[config.mk]
export PLATFORM = asap7
export DESIGN_NAME = arb_client_port
export DESIGN_NICKNAME = d
export VERILOG_FILES = /design/src/rtl/arb_pkg.sv /design/src/rtl/sync_fifo.sv /design/src/rtl/arb_client_port.sv
export SDC_FILE = /design/constraint.sdc
export NUM_CORES = 1
export LEC_CHECK = 0
export ABC_AREA = 1
export BUFFER_PORTS_ARGS = -buffer_cell BUFx4_ASAP7_75t_R
export CAP_MARGIN = 25
export CORE_AREA = 1 1 23.2 23.4
export CORNER = BC
export CTS_CLUSTER_DIAMETER = 5
export DETAILED_ROUTE_END_ITERATION = 12
export DIE_AREA = 0 0 24.2 24.4
export PLACE_DENSITY_LB_ADDON = 0.12
export SLEW_MARGIN = 20
export SYNTH_ARGS = -nofsm -noshare
export SYNTH_HDL_FRONTEND = slang
export SYNTH_SLANG_ARGS = --single-unit
[constraint.sdc]
# times in ps, capacitances in fF
create_clock -name clk -period 220 [get_ports clk]
set_input_delay 44 -clock clk [delete_from_list [all_inputs] [get_ports clk]]
set_output_delay 44 -clock clk [all_outputs]
set_load 0.5 [all_outputs]
[src/rtl/arb_pkg.sv]
// Shared constants for the memory-arbiter client protocol.
package arb_pkg;

  localparam int unsigned ADDR_W      = 17;
  localparam int unsigned DATA_W      = 32;
  localparam int unsigned NUM_CLIENTS = 3;

  localparam logic [3:0] OP_FULL_WRITE = 4'hF;

  localparam int unsigned CID_FETCH  = 0;
  localparam int unsigned CID_LINE   = 1;
  localparam int unsigned CID_CIRCLE = 2;

  // Any op other than a full write returns one word of read data.
  function automatic logic is_read(input logic [3:0] op);
    return op != OP_FULL_WRITE;
  endfunction

endpackage

[src/rtl/sync_fifo.sv]
// Synchronous FIFO, power-of-2 depth, storage and pointers cleared on reset.
module sync_fifo #(
  parameter int unsigned WIDTH = 8,
  parameter int unsigned DEPTH = 4
) (
  input  logic                     clk,
  input  logic                     rst_,
  input  logic                     push,
  input  logic [WIDTH-1:0]         wr_data,
  input  logic                     pop,
  output logic [WIDTH-1:0]         rd_data,
  output logic                     full,
  output logic                     empty,
  output logic [$clog2(DEPTH):0]   count
);

  localparam int unsigned PW = $clog2(DEPTH);
  localparam int unsigned CW = PW + 1;
  localparam logic [CW-1:0] FULL_CNT = CW'(DEPTH);

  logic [WIDTH-1:0] mem_q [DEPTH];
  logic [WIDTH-1:0] mem_d [DEPTH];
  logic [PW-1:0]    wr_ptr_q, wr_ptr_d;
  logic [PW-1:0]    rd_ptr_q, rd_ptr_d;
  logic [CW-1:0]    count_q, count_d;
  logic             do_push, do_pop;

  assign full    = (count_q == FULL_CNT);
  assign empty   = (count_q == '0);
  assign count   = count_q;
  assign rd_data = mem_q[rd_ptr_q];

  assign do_push = push && !full;
  assign do_pop  = pop && !empty;

  // Next-state for storage, pointers (wrap modulo depth) and occupancy.
  always_comb begin
    mem_d    = mem_q;
    wr_ptr_d = wr_ptr_q;
    rd_ptr_d = rd_ptr_q;
    count_d  = count_q;
    if (do_push) begin
      mem_d[wr_ptr_q] = wr_data;
      wr_ptr_d        = wr_ptr_q + 1'b1;
    end
    if (do_pop) begin
      rd_ptr_d = rd_ptr_q + 1'b1;
    end
    if (do_push && !do_pop) begin
      count_d = count_q + 1'b1;
    end else if (!do_push && do_pop) begin
      count_d = count_q - 1'b1;
    end
  end

  // State registers.
  always_ff @(posedge clk or negedge rst_) begin
    if (!rst_) begin
      mem_q    <= '{default: '0};
      wr_ptr_q <= '0;
      rd_ptr_q <= '0;
      count_q  <= '0;
    end else begin
      mem_q    <= mem_d;
      wr_ptr_q <= wr_ptr_d;
      rd_ptr_q <= rd_ptr_d;
      count_q  <= count_d;
    end
  end

  a_no_overflow: assert property (@(posedge clk) disable iff (!rst_) !(push && full))
    else $error("sync_fifo: push while full");

endmodule

[src/rtl/arb_client_port.sv]
// Client endpoint of the memory-arbiter protocol: request queue toward the
// arbiter, credit-protected capture of broadcast read data, in-order response.
// Optional watchdog enabled by defining ARB_PORT_TIMEOUT_EN.
module arb_client_port #(
  parameter int unsigned CLIENT_ID      = arb_pkg::CID_FETCH,
  parameter int unsigned NUM_CLIENTS    = arb_pkg::NUM_CLIENTS,
  parameter int unsigned ADDR_W         = arb_pkg::ADDR_W,
  parameter int unsigned DATA_W         = arb_pkg::DATA_W,
  parameter int unsigned REQ_DEPTH      = 4,
  parameter int unsigned RSP_DEPTH      = 4,
  parameter int unsigned TIMEOUT_CYCLES = 64
) (
  input  logic                   clk,
  input  logic                   rst_,
  input  logic                   eng_req_valid,
  output logic                   eng_req_ready,
  input  logic [ADDR_W-1:0]      eng_req_addr,
  input  logic [DATA_W-1:0]      eng_req_wrdata,
  input  logic [3:0]             eng_req_op,
  output logic                   arb_rts_out,
  input  logic                   arb_rtr_in,
  output logic [ADDR_W-1:0]      arb_addr,
  output logic [DATA_W-1:0]      arb_wrdata,
  output logic [3:0]             arb_op,
  input  logic [DATA_W-1:0]      bcast_data,
  input  logic [NUM_CLIENTS-1:0] bcast_xfc,
  output logic                   rsp_valid,
  input  logic                   rsp_ready,
  output logic [DATA_W-1:0]      rsp_data,
  output logic                   busy,
  output logic                   err_spurious,
  output logic                   timeout_err
);

  import arb_pkg::*;

  localparam int unsigned REQ_W = ADDR_W + DATA_W + 4;
  localparam int unsigned CW    = $clog2(RSP_DEPTH) + 1;
  localparam int unsigned QW    = $clog2(REQ_DEPTH) + 1;
  localparam logic [CW-1:0] MAX_CREDITS = CW'(RSP_DEPTH);

  if (REQ_DEPTH < 2 || (REQ_DEPTH & (REQ_DEPTH - 1)) != 0 ||
      RSP_DEPTH < 2 || (RSP_DEPTH & (RSP_DEPTH - 1)) != 0 ||
      CLIENT_ID >= NUM_CLIENTS || TIMEOUT_CYCLES == 0) begin : g_bad_cfg
    $error("arb_client_port: illegal parameter set");
  end

  logic             req_full, req_empty;
  logic [QW-1:0]    req_count;
  logic [REQ_W-1:0] req_head;
  logic             rsp_full, rsp_empty;
  logic [CW-1:0]    rsp_count;

  logic [CW-1:0]    credits_q, credits_d;
  logic [CW-1:0]    outstanding_q, outstanding_d;
  logic             err_spurious_q, err_spurious_d;

  logic accept, xfc, strobe, ret, rsp_pop, credit_inc, out_inc;

  // ready looks at the registered full flag, so accept+pop on a full queue is never combinationally looped
  assign eng_req_ready = !req_full && (eng_req_op == OP_FULL_WRITE || credits_q < MAX_CREDITS);
  assign accept        = eng_req_valid && eng_req_ready;
  assign arb_rts_out   = !req_empty;
  assign xfc           = arb_rts_out && arb_rtr_in;
  assign {arb_addr, arb_wrdata, arb_op} = req_head;

  assign strobe     = |(bcast_xfc & (NUM_CLIENTS'(1) << CLIENT_ID));
  assign ret        = strobe && (outstanding_q != '0);
  assign rsp_valid  = !rsp_empty;
  assign rsp_pop    = rsp_valid && rsp_ready;
  assign credit_inc = accept && is_read(eng_req_op);
  assign out_inc    = xfc && is_read(arb_op);

  assign busy         = (req_count != '0) || (outstanding_q != '0) || rsp_valid;
  assign err_spurious = err_spurious_q;

  sync_fifo #(.WIDTH(REQ_W), .DEPTH(REQ_DEPTH)) u_req_fifo (
    .clk     (clk),
    .rst_    (rst_),
    .push    (accept),
    .wr_data ({eng_req_addr, eng_req_wrdata, eng_req_op}),
    .pop     (xfc),
    .rd_data (req_head),
    .full    (req_full),
    .empty   (req_empty),
    .count   (req_count)
  );

  sync_fifo #(.WIDTH(DATA_W), .DEPTH(RSP_DEPTH)) u_rsp_fifo (
    .clk     (clk),
    .rst_    (rst_),
    .push    (ret),
    .wr_data (bcast_data),
    .pop     (rsp_pop),
    .rd_data (rsp_data),
    .full    (rsp_full),
    .empty   (rsp_empty),
    .count   (rsp_count)
  );

  // Credit, outstanding-read and spurious-return bookkeeping.
  always_comb begin
    credits_d      = credits_q;
    outstanding_d  = outstanding_q;
    err_spurious_d = err_spurious_q;
    if (credit_inc && !rsp_pop) begin
      credits_d = credits_q + 1'b1;
    end else if (!credit_inc && rsp_pop) begin
      credits_d = credits_q - 1'b1;
    end
    if (out_inc && !ret) begin
      outstanding_d = outstanding_q + 1'b1;
    end else if (!out_inc && ret) begin
      outstanding_d = outstanding_q - 1'b1;
    end
    if (strobe && outstanding_q == '0) begin
      err_spurious_d = 1'b1;
    end
  end

  // Bookkeeping registers.
  always_ff @(posedge clk or negedge rst_) begin
    if (!rst_) begin
      credits_q      <= '0;
      outstanding_q  <= '0;
      err_spurious_q <= 1'b0;
    end else begin
      credits_q      <= credits_d;
      outstanding_q  <= outstanding_d;
      err_spurious_q <= err_spurious_d;
    end
  end

`ifdef ARB_PORT_TIMEOUT_EN
  localparam int unsigned TW = $clog2(TIMEOUT_CYCLES + 1);
  localparam logic [TW-1:0] TLIM = TW'(TIMEOUT_CYCLES);

  logic [TW-1:0] wd_q, wd_d;
  logic          timeout_err_q, timeout_err_d;

  // Watchdog counts stalled cycles while reads are outstanding; saturates at the limit.
  always_comb begin
    wd_d          = wd_q;
    timeout_err_d = timeout_err_q;
    if (ret || outstanding_q == '0) begin
      wd_d = '0;
    end else if (wd_q != TLIM) begin
      wd_d = wd_q + 1'b1;
    end
    if (wd_d == TLIM) begin
      timeout_err_d = 1'b1;
    end
  end

  // Watchdog registers.
  always_ff @(posedge clk or negedge rst_) begin
    if (!rst_) begin
      wd_q          <= '0;
      timeout_err_q <= 1'b0;
    end else begin
      wd_q          <= wd_d;
      timeout_err_q <= timeout_err_d;
    end
  end

  assign timeout_err = timeout_err_q;
`else
  assign timeout_err = 1'b0;
`endif

  a_rsp_no_overflow: assert property (@(posedge clk) disable iff (!rst_) !(ret && rsp_full))
    else $error("arb_client_port: response overflow");

  a_credit_bound: assert property (@(posedge clk) disable iff (!rst_)
      ((CW+1)'(outstanding_q) + (CW+1)'(rsp_count)) <= (CW+1)'(credits_q))
    else $error("arb_client_port: credits below reads in flight");

endmodule

[asap7_excerpts/config.mk]
# Excerpt of asap7/config.mk
# The design's config.mk overrides what is set with ?=.
export DONT_USE_CELLS          = *x1p*_ASAP7* *xp*_ASAP7*
export DONT_USE_CELLS          += SDF* ICG*
export PLACE_DENSITY ?= 0.60
export MIN_ROUTING_LAYER       ?= M2
export MIN_CLK_ROUTING_LAYER   ?= M4
export MAX_ROUTING_LAYER       ?= M7
[asap7_excerpts/tech.lef]
# Excerpt of asap7/lef/asap7_tech_1x_201209.lef
LAYER M2
  TYPE ROUTING ;
  DIRECTION HORIZONTAL ;
  WIDTH 0.018 ;
  PITCH 0.045 0.036 ;
END M2
LAYER M3
  TYPE ROUTING ;
  DIRECTION VERTICAL ;
  PITCH 0.036 ;
  WIDTH 0.018 ;
END M3
LAYER M4
  TYPE ROUTING ;
  DIRECTION HORIZONTAL ;
  PITCH 0.048 ;
  WIDTH 0.024 ;
END M4
LAYER M5
  TYPE ROUTING ;
  DIRECTION VERTICAL ;
  PITCH 0.048 ;
  WIDTH 0.024 ;
END M5
LAYER M6
  TYPE ROUTING ;
  DIRECTION HORIZONTAL ;
  PITCH 0.064 ;
  WIDTH 0.032 ;
END M6
LAYER M7
  TYPE ROUTING ;
  DIRECTION VERTICAL ;
  PITCH 0.064 ;
  WIDTH 0.032 ;
  TYPE ROUTING ;
  DIRECTION VERTICAL ;
END M7
# Excerpt of asap7/lef/asap7sc7p5t_28_R_1x_220121a.lef
SITE asap7sc7p5t
  CLASS CORE ;
  SIZE 0.054 BY 0.270 ;
END asap7sc7p5t
[asap7_excerpts/setRC.tcl]
# Excerpt of asap7/setRC.tcl
# kohm/um and fF/um, for estimates until the routed wires are extracted.
set_layer_rc -layer M2 -resistance 4.62311E-02 -capacitance 1.84542E-01
set_layer_rc -layer M3 -resistance 3.63251E-02 -capacitance 1.53955E-01
set_layer_rc -layer M4 -resistance 2.03083E-02 -capacitance 1.89434E-01
set_layer_rc -layer M5 -resistance 1.93005E-02 -capacitance 1.71593E-01
set_layer_rc -layer M6 -resistance 1.18619E-02 -capacitance 1.76146E-01
set_layer_rc -layer M7 -resistance 1.25311E-02 -capacitance 1.47030E-01
set_wire_rc -signal -resistance 3.23151E-02 -capacitance 1.73323E-01
set_wire_rc -clock -resistance 5.13971E-02 -capacitance 1.44549E-01
[asap7_excerpts/cells.lib]
/* An excerpt, not the whole library; the values are those that the flow read. It holds, for a
   selection of cell families, the type with the most instances after synthesis of the first run. It
   also covers part of the worst setup path after layout of the first run. Delay tables are given
   for some arcs of that path. Of an arc's conditions, only those that set its delay on the path are
   kept. Units and nominal conditions, the same in each file, are given once. Other cells,
   attributes and tables are omitted. */
/* asap7/lib/NLDM/asap7sc7p5t_AO_RVT_FF_nldm_211120.lib.gz */
library (asap7sc7p5t_AO_RVT_FF_nldm_211120) {
  delay_model : table_lookup;
  capacitive_load_unit (1,ff);
  leakage_power_unit : "1pW";
  time_unit : "1ps";
  voltage_unit : "1V";
  input_threshold_pct_fall : 50;
  input_threshold_pct_rise : 50;
  nom_temperature : 0;
  nom_voltage : 0.77;
  output_threshold_pct_fall : 50;
  output_threshold_pct_rise : 50;
  slew_lower_threshold_pct_fall : 10;
  slew_lower_threshold_pct_rise : 10;
  slew_upper_threshold_pct_fall : 90;
  slew_upper_threshold_pct_rise : 90;
  operating_conditions (PVT_0P77V_0C) {
    process : 1;
    temperature : 0;
    voltage : 0.77;
  }
  lu_table_template (delay_template_7x7_x1) {
    variable_1 : input_net_transition;
    variable_2 : total_output_net_capacitance;
  }
  cell (AO21x1_ASAP7_75t_R) {
    area : 0.08748;
    leakage_power () {
      value : 82.0151;
    }
    pin (Y) {
      direction : output;
      function : "(A1 * A2) + (B)";
      timing () {
        related_pin : "B";
        timing_sense : positive_unate;
        timing_type : combinational;
        when : "(!A1 * A2)";
        cell_fall (delay_template_7x7_x1) {
          index_1 ("5, 10, 20, 40, 80, 160, 320");
          index_2 ("0.72, 1.44, 2.88, 5.76, 11.52, 23.04, 46.08");
          values ( \
            "14.9859, 17.1689, 20.9613, 27.8794, 41.2786, 67.9014, 121.083", \
            "16.1007, 18.2854, 22.0666, 28.9953, 42.4014, 69.0261, 122.209", \
            "18.1893, 20.3957, 24.1997, 31.1317, 44.5267, 71.1549, 124.335", \
            "21.4145, 23.7052, 27.5874, 34.5734, 48.0512, 74.688, 127.859", \
            "26.231, 28.6314, 32.6428, 39.769, 53.2913, 80.0352, 133.199", \
            "33.7709, 36.3984, 40.5847, 47.8101, 61.3779, 88.0961, 141.433", \
            "45.2899, 48.1824, 52.787, 60.49, 74.245, 101.124, 154.347" \
          );
        }
      }
    }
    pin (A1) {
      direction : input;
      capacitance : 0.620008;
    }
    pin (A2) {
      direction : input;
      capacitance : 0.634173;
    }
    pin (B) {
      direction : input;
      capacitance : 0.634463;
    }
  }
}
/* asap7/lib/NLDM/asap7sc7p5t_INVBUF_RVT_FF_nldm_220122.lib.gz */
library (asap7sc7p5t_INVBUF_RVT_FF_nldm_211120) {
  lu_table_template (delay_template_7x7_x1) {
    variable_1 : input_net_transition;
    variable_2 : total_output_net_capacitance;
  }
  cell (BUFx4f_ASAP7_75t_R) {
    area : 0.11664;
    pin (Y) {
      direction : output;
      function : "A";
      timing () {
        related_pin : "A";
        timing_sense : positive_unate;
        timing_type : combinational;
        cell_rise (delay_template_7x7_x1) {
          index_1 ("5, 10, 20, 40, 80, 160, 320");
          index_2 ("2.88, 5.76, 11.52, 23.04, 46.08, 92.16, 184.32");
          values ( \
            "12.3425, 14.6753, 18.7598, 26.5801, 41.9685, 72.6494, 133.942", \
            "13.8758, 16.171, 20.2855, 28.1012, 43.4944, 74.1824, 135.469", \
            "16.5135, 18.815, 22.9114, 30.6994, 46.1162, 76.8044, 138.095", \
            "20.0382, 22.4149, 26.6022, 34.4183, 49.7349, 80.5234, 141.855", \
            "24.6329, 27.1057, 31.3138, 39.1636, 54.6129, 85.3131, 146.661", \
            "30.3348, 32.9988, 37.4095, 45.1597, 60.6023, 91.2461, 152.452", \
            "36.7901, 39.8875, 44.6606, 52.694, 67.7352, 98.6292, 159.502" \
          );
        }
      }
    }
    pin (A) {
      direction : input;
      capacitance : 1.08995;
    }
  }
  cell (INVx3_ASAP7_75t_R) {
    area : 0.0729;
    pin (Y) {
      direction : output;
      function : "!A";
      timing () {
        related_pin : "A";
        timing_sense : negative_unate;
        timing_type : combinational;
        cell_fall (delay_template_7x7_x1) {
          index_1 ("5, 10, 20, 40, 80, 160, 320");
          index_2 ("1.44, 2.88, 5.76, 11.52, 23.04, 46.08, 92.16");
          values ( \
            "3.94595, 5.15738, 7.41293, 11.901, 20.8236, 38.685, 74.3975", \
            "4.88319, 6.47355, 8.99894, 13.435, 22.4194, 40.3153, 75.9561", \
            "6.05869, 8.23703, 11.5694, 16.7122, 25.6521, 43.4184, 79.0566", \
            "7.5174, 10.3766, 14.8628, 21.7159, 32.1808, 49.7489, 85.6011", \
            "9.16174, 12.9761, 18.9832, 28.1473, 41.9186, 62.8259, 98.5197", \
            "10.7417, 15.8353, 23.78, 36.1412, 54.7289, 82.2742, 124.39", \
            "11.5176, 18.3699, 29.0326, 45.4385, 70.5542, 107.662, 162.674" \
          );
        }
      }
    }
    pin (A) {
      direction : input;
      capacitance : 1.95945;
    }
  }
}
/* asap7/lib/NLDM/asap7sc7p5t_OA_RVT_FF_nldm_211120.lib.gz */
library (asap7sc7p5t_OA_RVT_FF_nldm_211120) {
  cell (OA21x2_ASAP7_75t_R) {
    area : 0.10206;
    leakage_power () {
      value : 118.393;
    }
    pin (Y) {
      direction : output;
      function : "(A1 * B) + (A2 * B)";
    }
    pin (A1) {
      direction : input;
      capacitance : 0.618357;
    }
    pin (A2) {
      direction : input;
      capacitance : 0.64849;
    }
    pin (B) {
      direction : input;
      capacitance : 0.636321;
    }
  }
}
/* asap7/lib/NLDM/asap7sc7p5t_SIMPLE_RVT_FF_nldm_211120.lib.gz */
library (asap7sc7p5t_SIMPLE_RVT_FF_nldm_250407) {
  cell (NAND2x1_ASAP7_75t_R) {
    area : 0.08748;
    cell_leakage_power : 73.0228;
    leakage_power () {
      value : 73.0228;
    }
    pin (Y) {
      direction : output;
      function : "(!A) + (!B)";
    }
    pin (A) {
      direction : input;
      capacitance : 1.07898;
    }
    pin (B) {
      direction : input;
      capacitance : 1.08055;
    }
  }
  cell (NOR2x1_ASAP7_75t_R) {
    area : 0.08748;
    cell_leakage_power : 45.8729;
    leakage_power () {
      value : 45.8729;
    }
    pin (Y) {
      direction : output;
      function : "(!A * !B)";
    }
    pin (A) {
      direction : input;
      capacitance : 1.08944;
    }
    pin (B) {
      direction : input;
      capacitance : 1.10419;
    }
  }
}
/* asap7/lib/NLDM/asap7sc7p5t_SEQ_RVT_FF_nldm_220123.lib */
library (asap7sc7p5t_SEQ_RVT_FF_nldm_220123) {
  cell (DFFASRHQNx1_ASAP7_75t_R) {
    area : 0.37908;
    leakage_power () {
      value : 190.671;
    }
    pin (QN) {
      direction : output;
      function : "IQN";
    }
    pin (CLK) {
      direction : input;
      capacitance : 0.503152;
    }
    pin (D) {
      direction : input;
      capacitance : 0.623429;
    }
    pin (RESETN) {
      direction : input;
      capacitance : 0.802909;
    }
    pin (SETN) {
      direction : input;
      capacitance : 1.16446;
    }
    ff (IQN,IQNN) {
      clear : "!SETN";
      clocked_on : "CLK";
      next_state : "!D";
      preset : "!RESETN";
    }
  }
}
-- Cells and area after synthesis of the first run, for the excerpt's cell types
- instances and area (library cell ; count ; area of all instances (µm²)):
    AO21x1 ; 478 ; 41.815
    DFFASRHQNx1 ; 361 ; 136.848
    NAND2x1 ; 269 ; 23.532
    NOR2x1 ; 201 ; 17.583
    OA21x2 ; 171 ; 17.452
    BUFx4f ; 1 ; 0.117
    types not in the excerpt (28) ; 255 ; 24.830
    total ; 1736 ; 262.178

-- Slew, load and delay along the final worst setup path of the first run
Extracted parasitics: loads include the wires, and delays are computed at the effective capacitance, not at the whole load.
- path type: reg-to-output
- launch clock arrival: 75.1 ps
- arc by arc (library cell ; timing arc ; edge in and out ; input wire delay (ps) ; input slew (ps) ; load (fF) ; cell delay (ps)):
    DFFASRHQNx1 ; CLK->QN ; rise->rise ; 0.0 ; 9.2 ; 4.70 ; 53.4
    INVx3 ; A->Y ; rise->fall ; 0.7 ; 39.7 ; 5.02 ; 13.4
    BUFx6f ; A->Y ; fall->fall ; 0.4 ; 18.3 ; 7.49 ; 17.8
    BUFx12f ; A->Y ; fall->fall ; 1.6 ; 11.8 ; 20.17 ; 14.2
    AO21x1 ; B->Y ; fall->fall ; 15.2 ; 49.1 ; 0.99 ; 23.3
    AO21x1 ; B->Y ; fall->fall ; 0.1 ; 9.3 ; 1.73 ; 18.8
    NAND2x1 ; A->Y ; fall->rise ; 0.3 ; 12.7 ; 1.35 ; 12.0
    BUFx4f ; A->Y ; rise->rise ; 0.1 ; 14.0 ; 0.99 ; 13.4
- arrival time: 259.9 ps
- data required time: 176.0 ps
- path slack: -83.9 ps

==> metrics.txt, run 1 <==
status finished, violations left; failing checks setup timing; worst setup path class reg2out; Max Root-Sink Buffers 3; number of synthesized register bits 361; total negative slack for setup checks -9303 ps; register share of total power 29.1%; setup repair after global routing missed its margin yes; vias in the first global route 18000; worst setup slack before clock tree synthesis -12.7 ps; synth unique cells 34; cell type contributing the most total cell area after synthesis DFFASRHQNx1; cell-internal power 0.0121 W; Total Die Area 590 um2; Clock H-tree levels 2; Clock Sinks 361; count of buffer and inverter cells on the critical path 4; final hold violation count 0; CTS clk-pin slew, worst paths 9 ps; most frequent standard cell in the layout excluding fill and tap cells AO21x1; Worst Max-Slew Pin Slew 170 ps; Core ar. 490 um2; logic gate share of total power 51.4%; Die X-Extent 24.2 um; root cell of the clock tree BUFx8; leakage dissipation 204 nW; number of max-cap violations 0; vias per cell 7.04; number of CTS-inserted buffers 47; largest net degree at the start of global routing 45; Cell Area, Synth 262 um2; global-route wire length before repair 9490 um; path category of the worst min-delay check in2reg; reported net switching power 0.00616 W; final period utilization 138%; cell family with the largest share of critical-path delay buffers and inverters; Final Wtd Congestion 0.546; fillcell total 2332; number of cells in the design after placement 2436; CTS tree built; CP max stage cell DFFASRHQNx1; detailed-routed wire length on M4 695 um; detailed-route wire length per cell 2.27 um; Max IR drop VDD 0.0197 V; total detailed-routing wirelength 6330 um; highest-count cells in the layout ignoring fill and taps AO21x1, DFFASRHQNx1, TIEHIx1, NOR2x1, NAND2x1; Fmax 3290 MHz; total power density per cell area 50800 nW/um2; antenna fix cells 0; Avg Cell Area, Syn 0.151 um2; headroom to the max-slew limit 47.0%; non-filler cells, final 2786; routed wl M3 3360 um; # port buffers 180; critical path startpoint category flop; Layout Utilization 73.3%; vertical die dimension 24.4 um; Layout Nets 2678; leading cell types by total area after synthesis DFFASRHQNx1, AO21x1, NAND2x1; iteration count of the initial detailed-routing pass 4; initial core utilization 53.5%; nature of the critical path endpoint output port; area grow syn2layout 37.0%; cells traversed along the worst timing path INVx3 > BUFx6f > BUFx12f > AO21x1 > AO21x1 > NAND2x1 > BUFx4f; setup slack of the critical path after layout -83.9 ps; maximum clock skew at final layout 8.89 ps; number of warnings issued by yosys 1; DRC 0; # IOs 184; post-route minimum period 304 ps; setup-violating endpoint count in the final report 303; number of vias in the routed layout 19600; total global-route track usage 12.4%; highest fanout seen on the critical path 21; fraction of the yosys area taken by sequential cells 52.2%; estimated wirelength of the detail-placed design 3610 um; most repeated library cell on the critical path AO21x1; max incr delay on CP 53 ps; clock group share of total power 19.4%; data required time of the worst path 176 ps; Final Max Slew Viols 0; arrival time at the worst endpoint 260 ps; global route total overflow 0; post-route M2 wirelength 2110 um; clock latency at the later pin of the worst-skew pair 75 ps; fraction of layout cells with a size suffix above 1 38.2%; DRT iter0 DRCs 407; number of cell rows 82; share of the synthesized area in the top cell type 52.2%; Syn Inst Count 1736; remaining antenna violation count 0; Sw Share 33.8%
[metal layers]
layer | global-route usage [%] | up-vias | share of wire [%]
M1 | - | 7128 | -
M2 | 28.1 | 11000 | 33
M3 | 27.1 | 1285 | 53
M4 | 2.97 | 171 | 11
M5 | 2.43 | 0 | 2.6
M6 | 0 | 0 | 0
M7 | 0 | - | 0
[worst paths after layout]
check / start / endpoint / slack [ps] / cells after the start
max: u_req_fifo.rd_ptr_q[0] / arb_wrdata[5] / -84 / 7
min: bcast_data[21] / u_rsp_fifo.mem_q[21] / 3 / 3
max reg2reg: u_req_fifo.rd_ptr_q[1] / outstanding_q[2] / -69 / 16
min reg2reg: u_rsp_fifo.mem_q[99] / u_rsp_fifo.mem_q[99] / 47 / 2
max in group asynchronous: rst_ / u_req_fifo.mem_q[77] / 140 / 3
min in group asynchronous: rst_ / u_req_fifo.mem_q[203] / 7 / 3
[state kept, by name, indices dropped and copies added (netlist names)]
| signal | cells |
|---|---|
| u_req_fifo.mem_q | 212 |
| u_rsp_fifo.mem_q | 128 |
| credits_q | 3 |
| outstanding_q | 3 |
| u_req_fifo.count | 3 |
| u_rsp_fifo.count | 3 |
| u_req_fifo.rd_ptr_q | 2 |
| u_req_fifo.wr_ptr_q | 2 |
| u_rsp_fifo.rd_ptr_q | 2 |
| u_rsp_fifo.wr_ptr_q | 2 |
| err_spurious | 1 |
[worst min-delay path: stages]
cell	delay, ps
BUFx2	10
BUFx4	19
AO21x1	15
[timing repair]
item,CTS,global route
endpoints found under the hold margin,376,51
resized for setup,213,143
setup endpoints to repair,174,341
pin swaps,58,66
gates cloned,28,12
setup buffers,42,33
hold buffers,135,27
[power by group through the flow]
stage,Clock [W],Sequential [W],Combinational (W)
floorplan,0,0.00514,0.00600
global placement,0,0.00520,0.00782
detailed placement,0,0.00521,0.00788
CTS,0.00356,0.00522,0.00894
global route,0.00365,0.00537,0.00974
finish,0.00354,0.00531,0.00938
[cell type report]
| cell class | instances | area, um2 | share of cell area [%] |
|---|---|---|---|
| clock buffer | 67 | 17.7 | 4.94 |
| clock inverter | 20 | 2.30 | 0.641 |
| inverter | 33 | 1.66 | 0.463 |
| multi-input combinational | 1213 | 118 | 33.0 |
| sequential | 361 | 137 | 38.1 |
| tap | 164 | 4.78 | 1.33 |
| tie | 362 | 15.8 | 4.41 |
| timing repair buffer | 566 | 61.6 | 17.1 |
[cells by family (layout without fill, tap and decap cells)]
logic type,Yosys count,in the layout,share of synthesized area (%)
adders and majority gates,1,1,0.0779
xor gates and xnor gates,19,19,1.17
and+or+nand+nor,500,501,17.1
other,2,362,0.0334
buffers and inverters,161,686,5.00
AOI/OAI and AO/OA,692,692,24.4
DFF,361,361,52.2
[synth_stat cells]
library cell and n:
AND2x2 7, AND3x1 2, AO21x1 478, AO21x2 21, AOI21x1 4, BUFx12f 1, BUFx2 68, BUFx3 39
BUFx4f 1, BUFx6f 19, DFFASRHQNx1 361, FAx1 1, INVx1 27, INVx2 5, INVx6 1, NAND2x1 269
NAND2x2 3, NAND3x1 1, NAND3x2 1, NOR2x1 201, NOR2x2 7, NOR3x1 1, OA21x2 171, OAI21x1 14
OAI22x1 4, OR2x2 1, OR3x1 2, OR4x1 3, OR5x1 2, TIEHIx1 1, TIELOx1 1, XNOR2x2 3
XOR2x1 1, XOR2x2 15
[stage by stage]
| stage | hold WS [ps] | total power (W) | instance area, um2 |
|---|---|---|---|
| finish | 2.89 | 0.0182 | 359 |
| global route | 0.173 | 0.0188 | 359 |
| CTS | 0.00364 | 0.0177 | 348 |
| detailed placement | 47.0 | 0.0131 | 303 |
| global placement | 46.8 | 0.0130 | 303 |
| floorplan | 27.1 | 0.0111 | 278 |
No activity file was read; power rests on OpenSTA's default activity.
==> run 2: changes to the inputs <==
--- a/config.mk
+++ b/config.mk
@@ -5,16 +5,16 @@
 export SDC_FILE = /design/constraint.sdc
 export NUM_CORES = 1
 export LEC_CHECK = 0
-export ABC_AREA = 1
 export BUFFER_PORTS_ARGS = -buffer_cell BUFx4_ASAP7_75t_R
 export CAP_MARGIN = 25
-export CORE_AREA = 1 1 23.2 23.4
+export CORE_AREA = 1 1 23.5 23.7
 export CORNER = BC
 export CTS_CLUSTER_DIAMETER = 5
 export DETAILED_ROUTE_END_ITERATION = 12
-export DIE_AREA = 0 0 24.2 24.4
+export DIE_AREA = 0 0 24.5 24.7
 export PLACE_DENSITY_LB_ADDON = 0.12
-export SLEW_MARGIN = 20
+export SETUP_SLACK_MARGIN = 2.0
+export SLEW_MARGIN = 10
 export SYNTH_ARGS = -nofsm -noshare
 export SYNTH_HDL_FRONTEND = slang
 export SYNTH_SLANG_ARGS = --single-unit
==> metrics.txt, run 2 <==
Regs by FF count u_req_fifo.mem_q (212), u_rsp_fifo.mem_q (128) (unchanged); number of CTS-inserted buffers 54 (was 47); headroom to the max-slew limit 30.6% (was 47.0%); estimated wirelength of the detail-placed design 3670 um (was 3610 um); share of the synthesized area in the top cell type 50.8% (was 52.2%); number of warnings issued by yosys 1 (unchanged); Die X-Extent 24.5 um (was 24.2 um); nature of the critical path endpoint output port (unchanged); setup slack of the critical path after layout -84.2 ps (was -83.9 ps); Final Wtd Congestion 0.543 (was 0.546); leakage dissipation 189 nW (was 204 nW); critical path startpoint category flop (unchanged); cell type contributing the most total cell area after synthesis DFFASRHQNx1 (unchanged); DRC 0 (unchanged); CTS clk-pin slew, worst paths 9 ps (about the same); # port buffers 180 (unchanged); register with the most flip-flops u_req_fifo.mem_q (unchanged); total global-route track usage 11.8% (was 12.4%); grt M4 use 3.03% (was 2.97%); final period utilization 138% (about the same); area of all placed cells without fillers 357 um2 (was 359 um2); final hold violation count 0 (unchanged); peak-usage layer in the global routing report M2 (unchanged); setup-violating endpoint count in the final report 118 (was 303); vertical die dimension 24.7 um (was 24.4 um); global routing M2 resource utilization 27.5% (was 28.1%); Max Root-Sink Buffers 3 (unchanged); register share of total power 29.9% (was 29.1%); root cell of the clock tree BUFx8 (unchanged); dominant register cell in the synthesized netlist DFFASRHQNx1 (unchanged); worst hold path cell count 3 (unchanged); leading cell types by total area after synthesis DFFASRHQNx1, NOR2x1, AO21x1 (was DFFASRHQNx1, AO21x1, NAND2x1); number of vias in the routed layout 19300 (was 19600); area grow syn2layout 32.5% (was 37.0%); maximum clock skew at final layout 9.16 ps (was 8.89 ps); Avg Cell Area, Syn 0.150 um2 (was 0.151 um2); number of cell rows 83 (was 82); Placed Area 309 um2 (was 303 um2); worst setup path class reg2out (unchanged); fraction of synthesis flops using an asynchronous set or reset pin 100% (unchanged); Layout Nets 2704 (was 2678); total detailed-routing wirelength 5950 um (was 6330 um); max reg flops 212 (unchanged); Clock Sinks 361 (unchanged); arrival time at the worst endpoint 260 ps (about the same); most frequently used cell type in the post-synthesis netlist DFFASRHQNx1 (was AO21x1); Worst Max-Slew Pin Slew 222 ps (was 170 ps); vias per cell 6.84 (was 7.04); # IOs 184 (unchanged); CP max stage cell DFFASRHQNx1 (unchanged); first element of the critical path u_req_fifo.rd_ptr_q[0] (unchanged); Clock H-tree levels 2 (unchanged); worst setup slack before clock tree synthesis -35.4 ps (was -12.7 ps); iteration count of the initial detailed-routing pass 4 (unchanged); Total Die Area 605 um2 (was 590 um2); cell-internal power 0.0122 W (was 0.0121 W); vias in the first global route 17900 (was 18000); post-route minimum period 304 ps (about the same); Sw Share 33.0% (was 33.8%); cells traversed along the worst timing path BUFx5 > OA211x2 > AO21x1 > BUFx4 (was INVx3 > BUFx6f > BUFx12f > AO21x1 > AO21x1 > NAND2x1 > BUFx4f); highest-count cells in the layout ignoring fill and taps DFFASRHQNx1, TIEHIx1, NOR2x1, AO21x1, BUFx2 (was AO21x1, DFFASRHQNx1, TIEHIx1, NOR2x1, NAND2x1); remaining antenna violation count 0 (unchanged); detailed-routed wire length on M4 591 um (was 695 um); fraction of the yosys area taken by sequential cells 50.8% (was 52.2%); antenna fix cells 0 (unchanged); global-route wire length before repair 9390 um (was 9490 um); ranking of synthesized cells by instance count DFFASRHQNx1, NOR2x1, AO21x1, AO21x2, INVx1 (was AO21x1, DFFASRHQNx1, NAND2x1, NOR2x1, OA21x2); synth unique cells 36 (was 34); Max IR drop VDD 0.0197 V (about the same); status finished, violations left (unchanged); detailed-route wire length per cell 2.11 um (was 2.27 um); reported net switching power 0.00601 W (was 0.00616 W); cell depth of the worst flop-to-flop path 12 (was 16); worst r2r dst outstanding_q[1] (was outstanding_q[2]); Cell Area, Synth 270 um2 (was 262 um2); DRT iter0 DRCs 405 (was 407); failing checks setup timing (unchanged); highest fanout seen on the critical path 43 (was 21); Final Max Slew Viols 0 (unchanged); total power density per cell area 50900 nW/um2 (was 50800 nW/um2); path category of the worst min-delay check in2reg (unchanged); data required time of the worst path 176 ps (about the same); setup repair after global routing missed its margin yes (unchanged); global route total overflow 0 (unchanged); logic gate share of total power 48.2% (was 51.4%); endpoint of the worst setup timing path arb_wrdata[24] (was arb_wrdata[5]); routed wl M3 3070 um (was 3360 um); number of max-cap violations 0 (unchanged); clock group share of total power 22.0% (was 19.4%); post-route M2 wirelength 2110 um (about the same); number of synthesized register bits 361 (unchanged); initial core utilization 53.5% (about the same); fraction of layout cells with a size suffix above 1 38.0% (was 38.2%); max incr delay on CP 45 ps (was 53 ps); Core ar. 503 um2 (was 490 um2); startpoint of the worst register-to-register path u_req_fifo.rd_ptr_q[0] (was u_req_fifo.rd_ptr_q[1]); clock latency at the later pin of the worst-skew pair 77 ps (was 75 ps); Reg2Reg Setup Slack -69 ps (about the same); Syn Inst Count 1794 (was 1736); grt M3 use 24.9% (was 27.1%); largest net degree at the start of global routing 50 (was 45); CTS tree built (unchanged); Fmax 3290 MHz (about the same)
[run 2: metrics by stage]
step	total power (W)	setup TNS (ps)	utilization [%]	hold slack (ps)	cells
floorplan	0.0115	-69.5	-	27.1	2154
global placement	0.0133	-646	61.4	37.3	2491
detailed placement	0.0133	-748	61.4	37.8	2491
CTS	0.0180	-5812	70.0	0.00964	2785
global route	0.0187	-6507	70.9	0.0948	2819
finish	0.0182	-5945	70.9	3.91	2819
[run 2: cells by family after synthesis]
group | Yosys count | synth area share, %
xor+xnor | 21 | 1.25
buf+inv | 241 | 6.97
flops | 361 | 50.8
simple gates | 557 | 18.2
compound gates | 611 | 22.7
other cells | 2 | 0.0325
fa+ha+maj | 1 | 0.0757
[run 2: worst min path at each step]
stage,start,end
floorplan,rst_,credits_q[0]
global placement,err_spurious,err_spurious
detailed placement,err_spurious,err_spurious
CTS,bcast_data[23],u_rsp_fifo.mem_q[87]
global route,bcast_data[11],u_rsp_fifo.mem_q[107]
finish,bcast_data[17],u_rsp_fifo.mem_q[49]
[run 2: power by group through the flow]
stage                     clock (W)  sequential, W  combinational [W]
after global routing        0.00412        0.00550            0.00913
after detailed placement          0        0.00543            0.00792
final                       0.00399        0.00543            0.00876
after floorplan                   0        0.00533            0.00616
after global placement            0        0.00541            0.00786
after CTS                   0.00401        0.00542            0.00859
[run 2: final cells by class]
cell class                      count  area [um2]
Multi-Input combinational cell   1192         117
Clock buffer                       73        20.1
Tap cell                          166        4.84
Sequential cell                   361         137
Inverter                          106        4.77
Timing Repair Buffer              533        54.5
Clock inverter                     26        3.34
Fill cell                        2426         146
Tie cell                          362        15.8
[run 2: repair_timing]
item                       in CTS  in global routing
gates resized for setup       141                 28
setup endpoints to repair     117                163
hold endpoints to repair      392                 18
cloned                         14                  8
pin swaps                      70                 37
setup buffers                  15                 15
hold buffers                  166                 11
[run 2: layer usage]
metal,part of all wire (%),vias up
M1,-,7186
M2,35,10800
M3,52,1102
M4,9.9,201
M5,3.0,0
M6,0,0
M7,0,-
[run 2: critical path: cells and delay by family (launching register included)]
family	cells	cell delay (ps)
AO/OA/AOI/OAI	2	60
buffers and inverters	2	48
flip-flops	1	45
==> run 3: changes to the inputs <==
--- a/config.mk
+++ b/config.mk
@@ -12,7 +12,7 @@
 export CTS_CLUSTER_DIAMETER = 5
 export DETAILED_ROUTE_END_ITERATION = 12
 export DIE_AREA = 0 0 24.5 24.7
-export PLACE_DENSITY_LB_ADDON = 0.12
+export PLACE_DENSITY = 0.77
 export SETUP_SLACK_MARGIN = 2.0
 export SLEW_MARGIN = 10
 export SYNTH_ARGS = -nofsm -noshare
==> metrics.txt, run 3 (synthesis gave the netlist of run 2 again) <==
status finished, violations left (unchanged); failing checks setup timing (unchanged); Total Die Area 605 um2 (unchanged); remaining antenna violation count 0 (unchanged); final period utilization 138% (about the same); total detailed-routing wirelength 6810 um (was 5950 um); arrival time at the worst endpoint 259 ps (was 260 ps); area of all placed cells without fillers 382 um2 (was 357 um2); number of cell rows 83 (unchanged); Clock Sinks 361 (unchanged); total power density per cell area 51000 nW/um2 (was 50900 nW/um2); register with the most flip-flops u_req_fifo.mem_q (unchanged); leakage dissipation 217 nW (was 189 nW); maximum clock skew at final layout 9.42 ps (was 9.16 ps); Worst Max-Slew Pin Slew 221 ps (was 222 ps); Max IR drop VDD 0.0213 V (was 0.0197 V); root cell of the clock tree BUFx8 (unchanged); clock group share of total power 19.2% (was 22.0%); reported net switching power 0.00668 W (was 0.00601 W); number of max-cap violations 0 (unchanged); logic gate share of total power 52.1% (was 48.2%); Sw Share 34.3% (was 33.0%); antenna fix cells 0 (unchanged); headroom to the max-slew limit 30.8% (was 30.6%); footprint of the flip-flops and latches 137 um2 (unchanged); register share of total power 28.8% (was 29.9%); multi-input logic area 125 um2 (was 117 um2); setup-violating endpoint count in the final report 246 (was 118); final hold violation count 0 (unchanged); max reg flops 212 (unchanged); total global-route track usage 12.4% (was 11.8%); estimated wirelength of the detail-placed design 3730 um (was 3670 um); number of CTS-inserted buffers 50 (was 54); cell-internal power 0.0128 W (was 0.0122 W); Final Wtd Congestion 0.568 (was 0.543); Core ar. 503 um2 (unchanged); initial core utilization 53.5% (unchanged); fraction of layout cells with a size suffix above 1 44.1% (was 38.0%); # IOs 184 (unchanged); global route total overflow 0 (unchanged); detailed-route wire length per cell 2.36 um (was 2.11 um); highest-count cells in the layout ignoring fill and taps DFFASRHQNx1, TIEHIx1, AO21x1, NOR2x1, BUFx2 (was DFFASRHQNx1, TIEHIx1, NOR2x1, AO21x1, BUFx2); Clock H-tree levels 2 (unchanged); CTS clk-pin slew, worst paths 10 ps (was 9 ps); vertical die dimension 24.7 um (unchanged); nature of the critical path endpoint output port (unchanged); number of cells in the design after placement 2500 (was 2491); path category of the worst min-delay check in2reg (unchanged); Max Root-Sink Buffers 3 (unchanged); global-route wire length before repair 9760 um (was 9390 um); vias in the first global route 18500 (was 17900); iteration count of the initial detailed-routing pass 4 (unchanged); post-route minimum period 303 ps (was 304 ps); Die X-Extent 24.5 um (unchanged); DRT iter0 DRCs 456 (was 405); Final Max Slew Viols 0 (unchanged); Regs by FF count u_req_fifo.mem_q (212), u_rsp_fifo.mem_q (128) (unchanged); total negative slack for setup checks -6854 ps (was -5945 ps); fillcell total 1923 (was 2426); vias per cell 7.13 (was 6.84); # port buffers 180 (unchanged); Layout Nets 2777 (was 2704); largest net degree at the start of global routing 61 (was 50); setup repair after global routing missed its margin yes (unchanged); number of vias in the routed layout 20600 (was 19300); DRC 0 (unchanged); highest fanout seen on the critical path 23 (was 43); setup slack of the critical path after layout -82.9 ps (was -84.2 ps); data required time of the worst path 176 ps (about the same); Placed Area 310 um2 (was 309 um2); CTS tree built (unchanged); Fmax 3300 MHz (was 3290 MHz); critical path startpoint category flop (unchanged); clock latency at the later pin of the worst-skew pair 80 ps (was 77 ps); non-filler cells, final 2889 (was 2819); area grow syn2layout 41.6% (was 32.5%); worst setup path class reg2out (unchanged)
run 3: repair_timing:
action	CTS	global route
setup buffers	28	45
pin swaps	60	87
resized for setup	237	303
cloned	27	38
hold buffers	154	14
setup endpoints to repair	129	342
hold endpoints to repair	402	27
run 3: cell type report:
type,instances,share of cell area [%]
tie,362,4.15
tap,166,1.27
inverter,106,1.24
clock inverter,30,1.20
multi-input combinational,1193,32.6
sequential,361,35.8
timing repair buffer,609,19.1
clock buffer,62,4.62
run 3: critical path, stage by stage, from the launching register on:
cell and delay [ps]:
DFFASRHQNx1 44, BUFx6f 19, INVx3 11, BUFx6f 16, BUFx12f 15, OAI21x1 19
AO21x1 17, BUFx4 17
run 3: per-layer routing:
layer,wire length (um),global-route usage (%)
M2,2090,28.2
M3,3610,26.4
M4,906,3.27
M5,205,2.66
M6,0,0
M7,0,0
run 3: per-stage QoR:
step / worst slack, ps / hold WS [ps] / power (W) / util [%]
floorplan: -36.9 / 27.1 / 0.0115 / -
global placement: -37.3 / 37.0 / 0.0133 / 61.6
detailed placement: -39.0 / 37.5 / 0.0134 / 61.6
CTS: -75.1 / 0.0637 / 0.0182 / 70.9
global route: -84.8 / -1.08 / 0.0200 / 75.8
finish: -82.9 / 2.56 / 0.0195 / 75.8
run 3: power groups by stage:
stage | combinational, W | clock (W) | sequential (W)
finish | 0.0101 | 0.00374 | 0.00560
global route | 0.0105 | 0.00384 | 0.00566
CTS | 0.00906 | 0.00373 | 0.00541
detailed placement | 0.00798 | 0 | 0.00542
global placement | 0.00790 | 0 | 0.00540
floorplan | 0.00616 | 0 | 0.00533
run 3: worst paths after layout:
kind,slack [ps],from,depth (start not counted),to
worst max-delay path,-83,u_req_fifo.rd_ptr_q[0],7,arb_wrdata[21]
worst min-delay path,3,eng_req_op[3],3,u_req_fifo.mem_q[3]
worst max register to register,-69,u_req_fifo.rd_ptr_q[0],13,outstanding_q[1]
worst min register to register,37,err_spurious,1,err_spurious
max in group asynchronous,95,rst_,5,u_rsp_fifo.mem_q[121]
min in group asynchronous,12,rst_,4,u_rsp_fifo.mem_q[10]
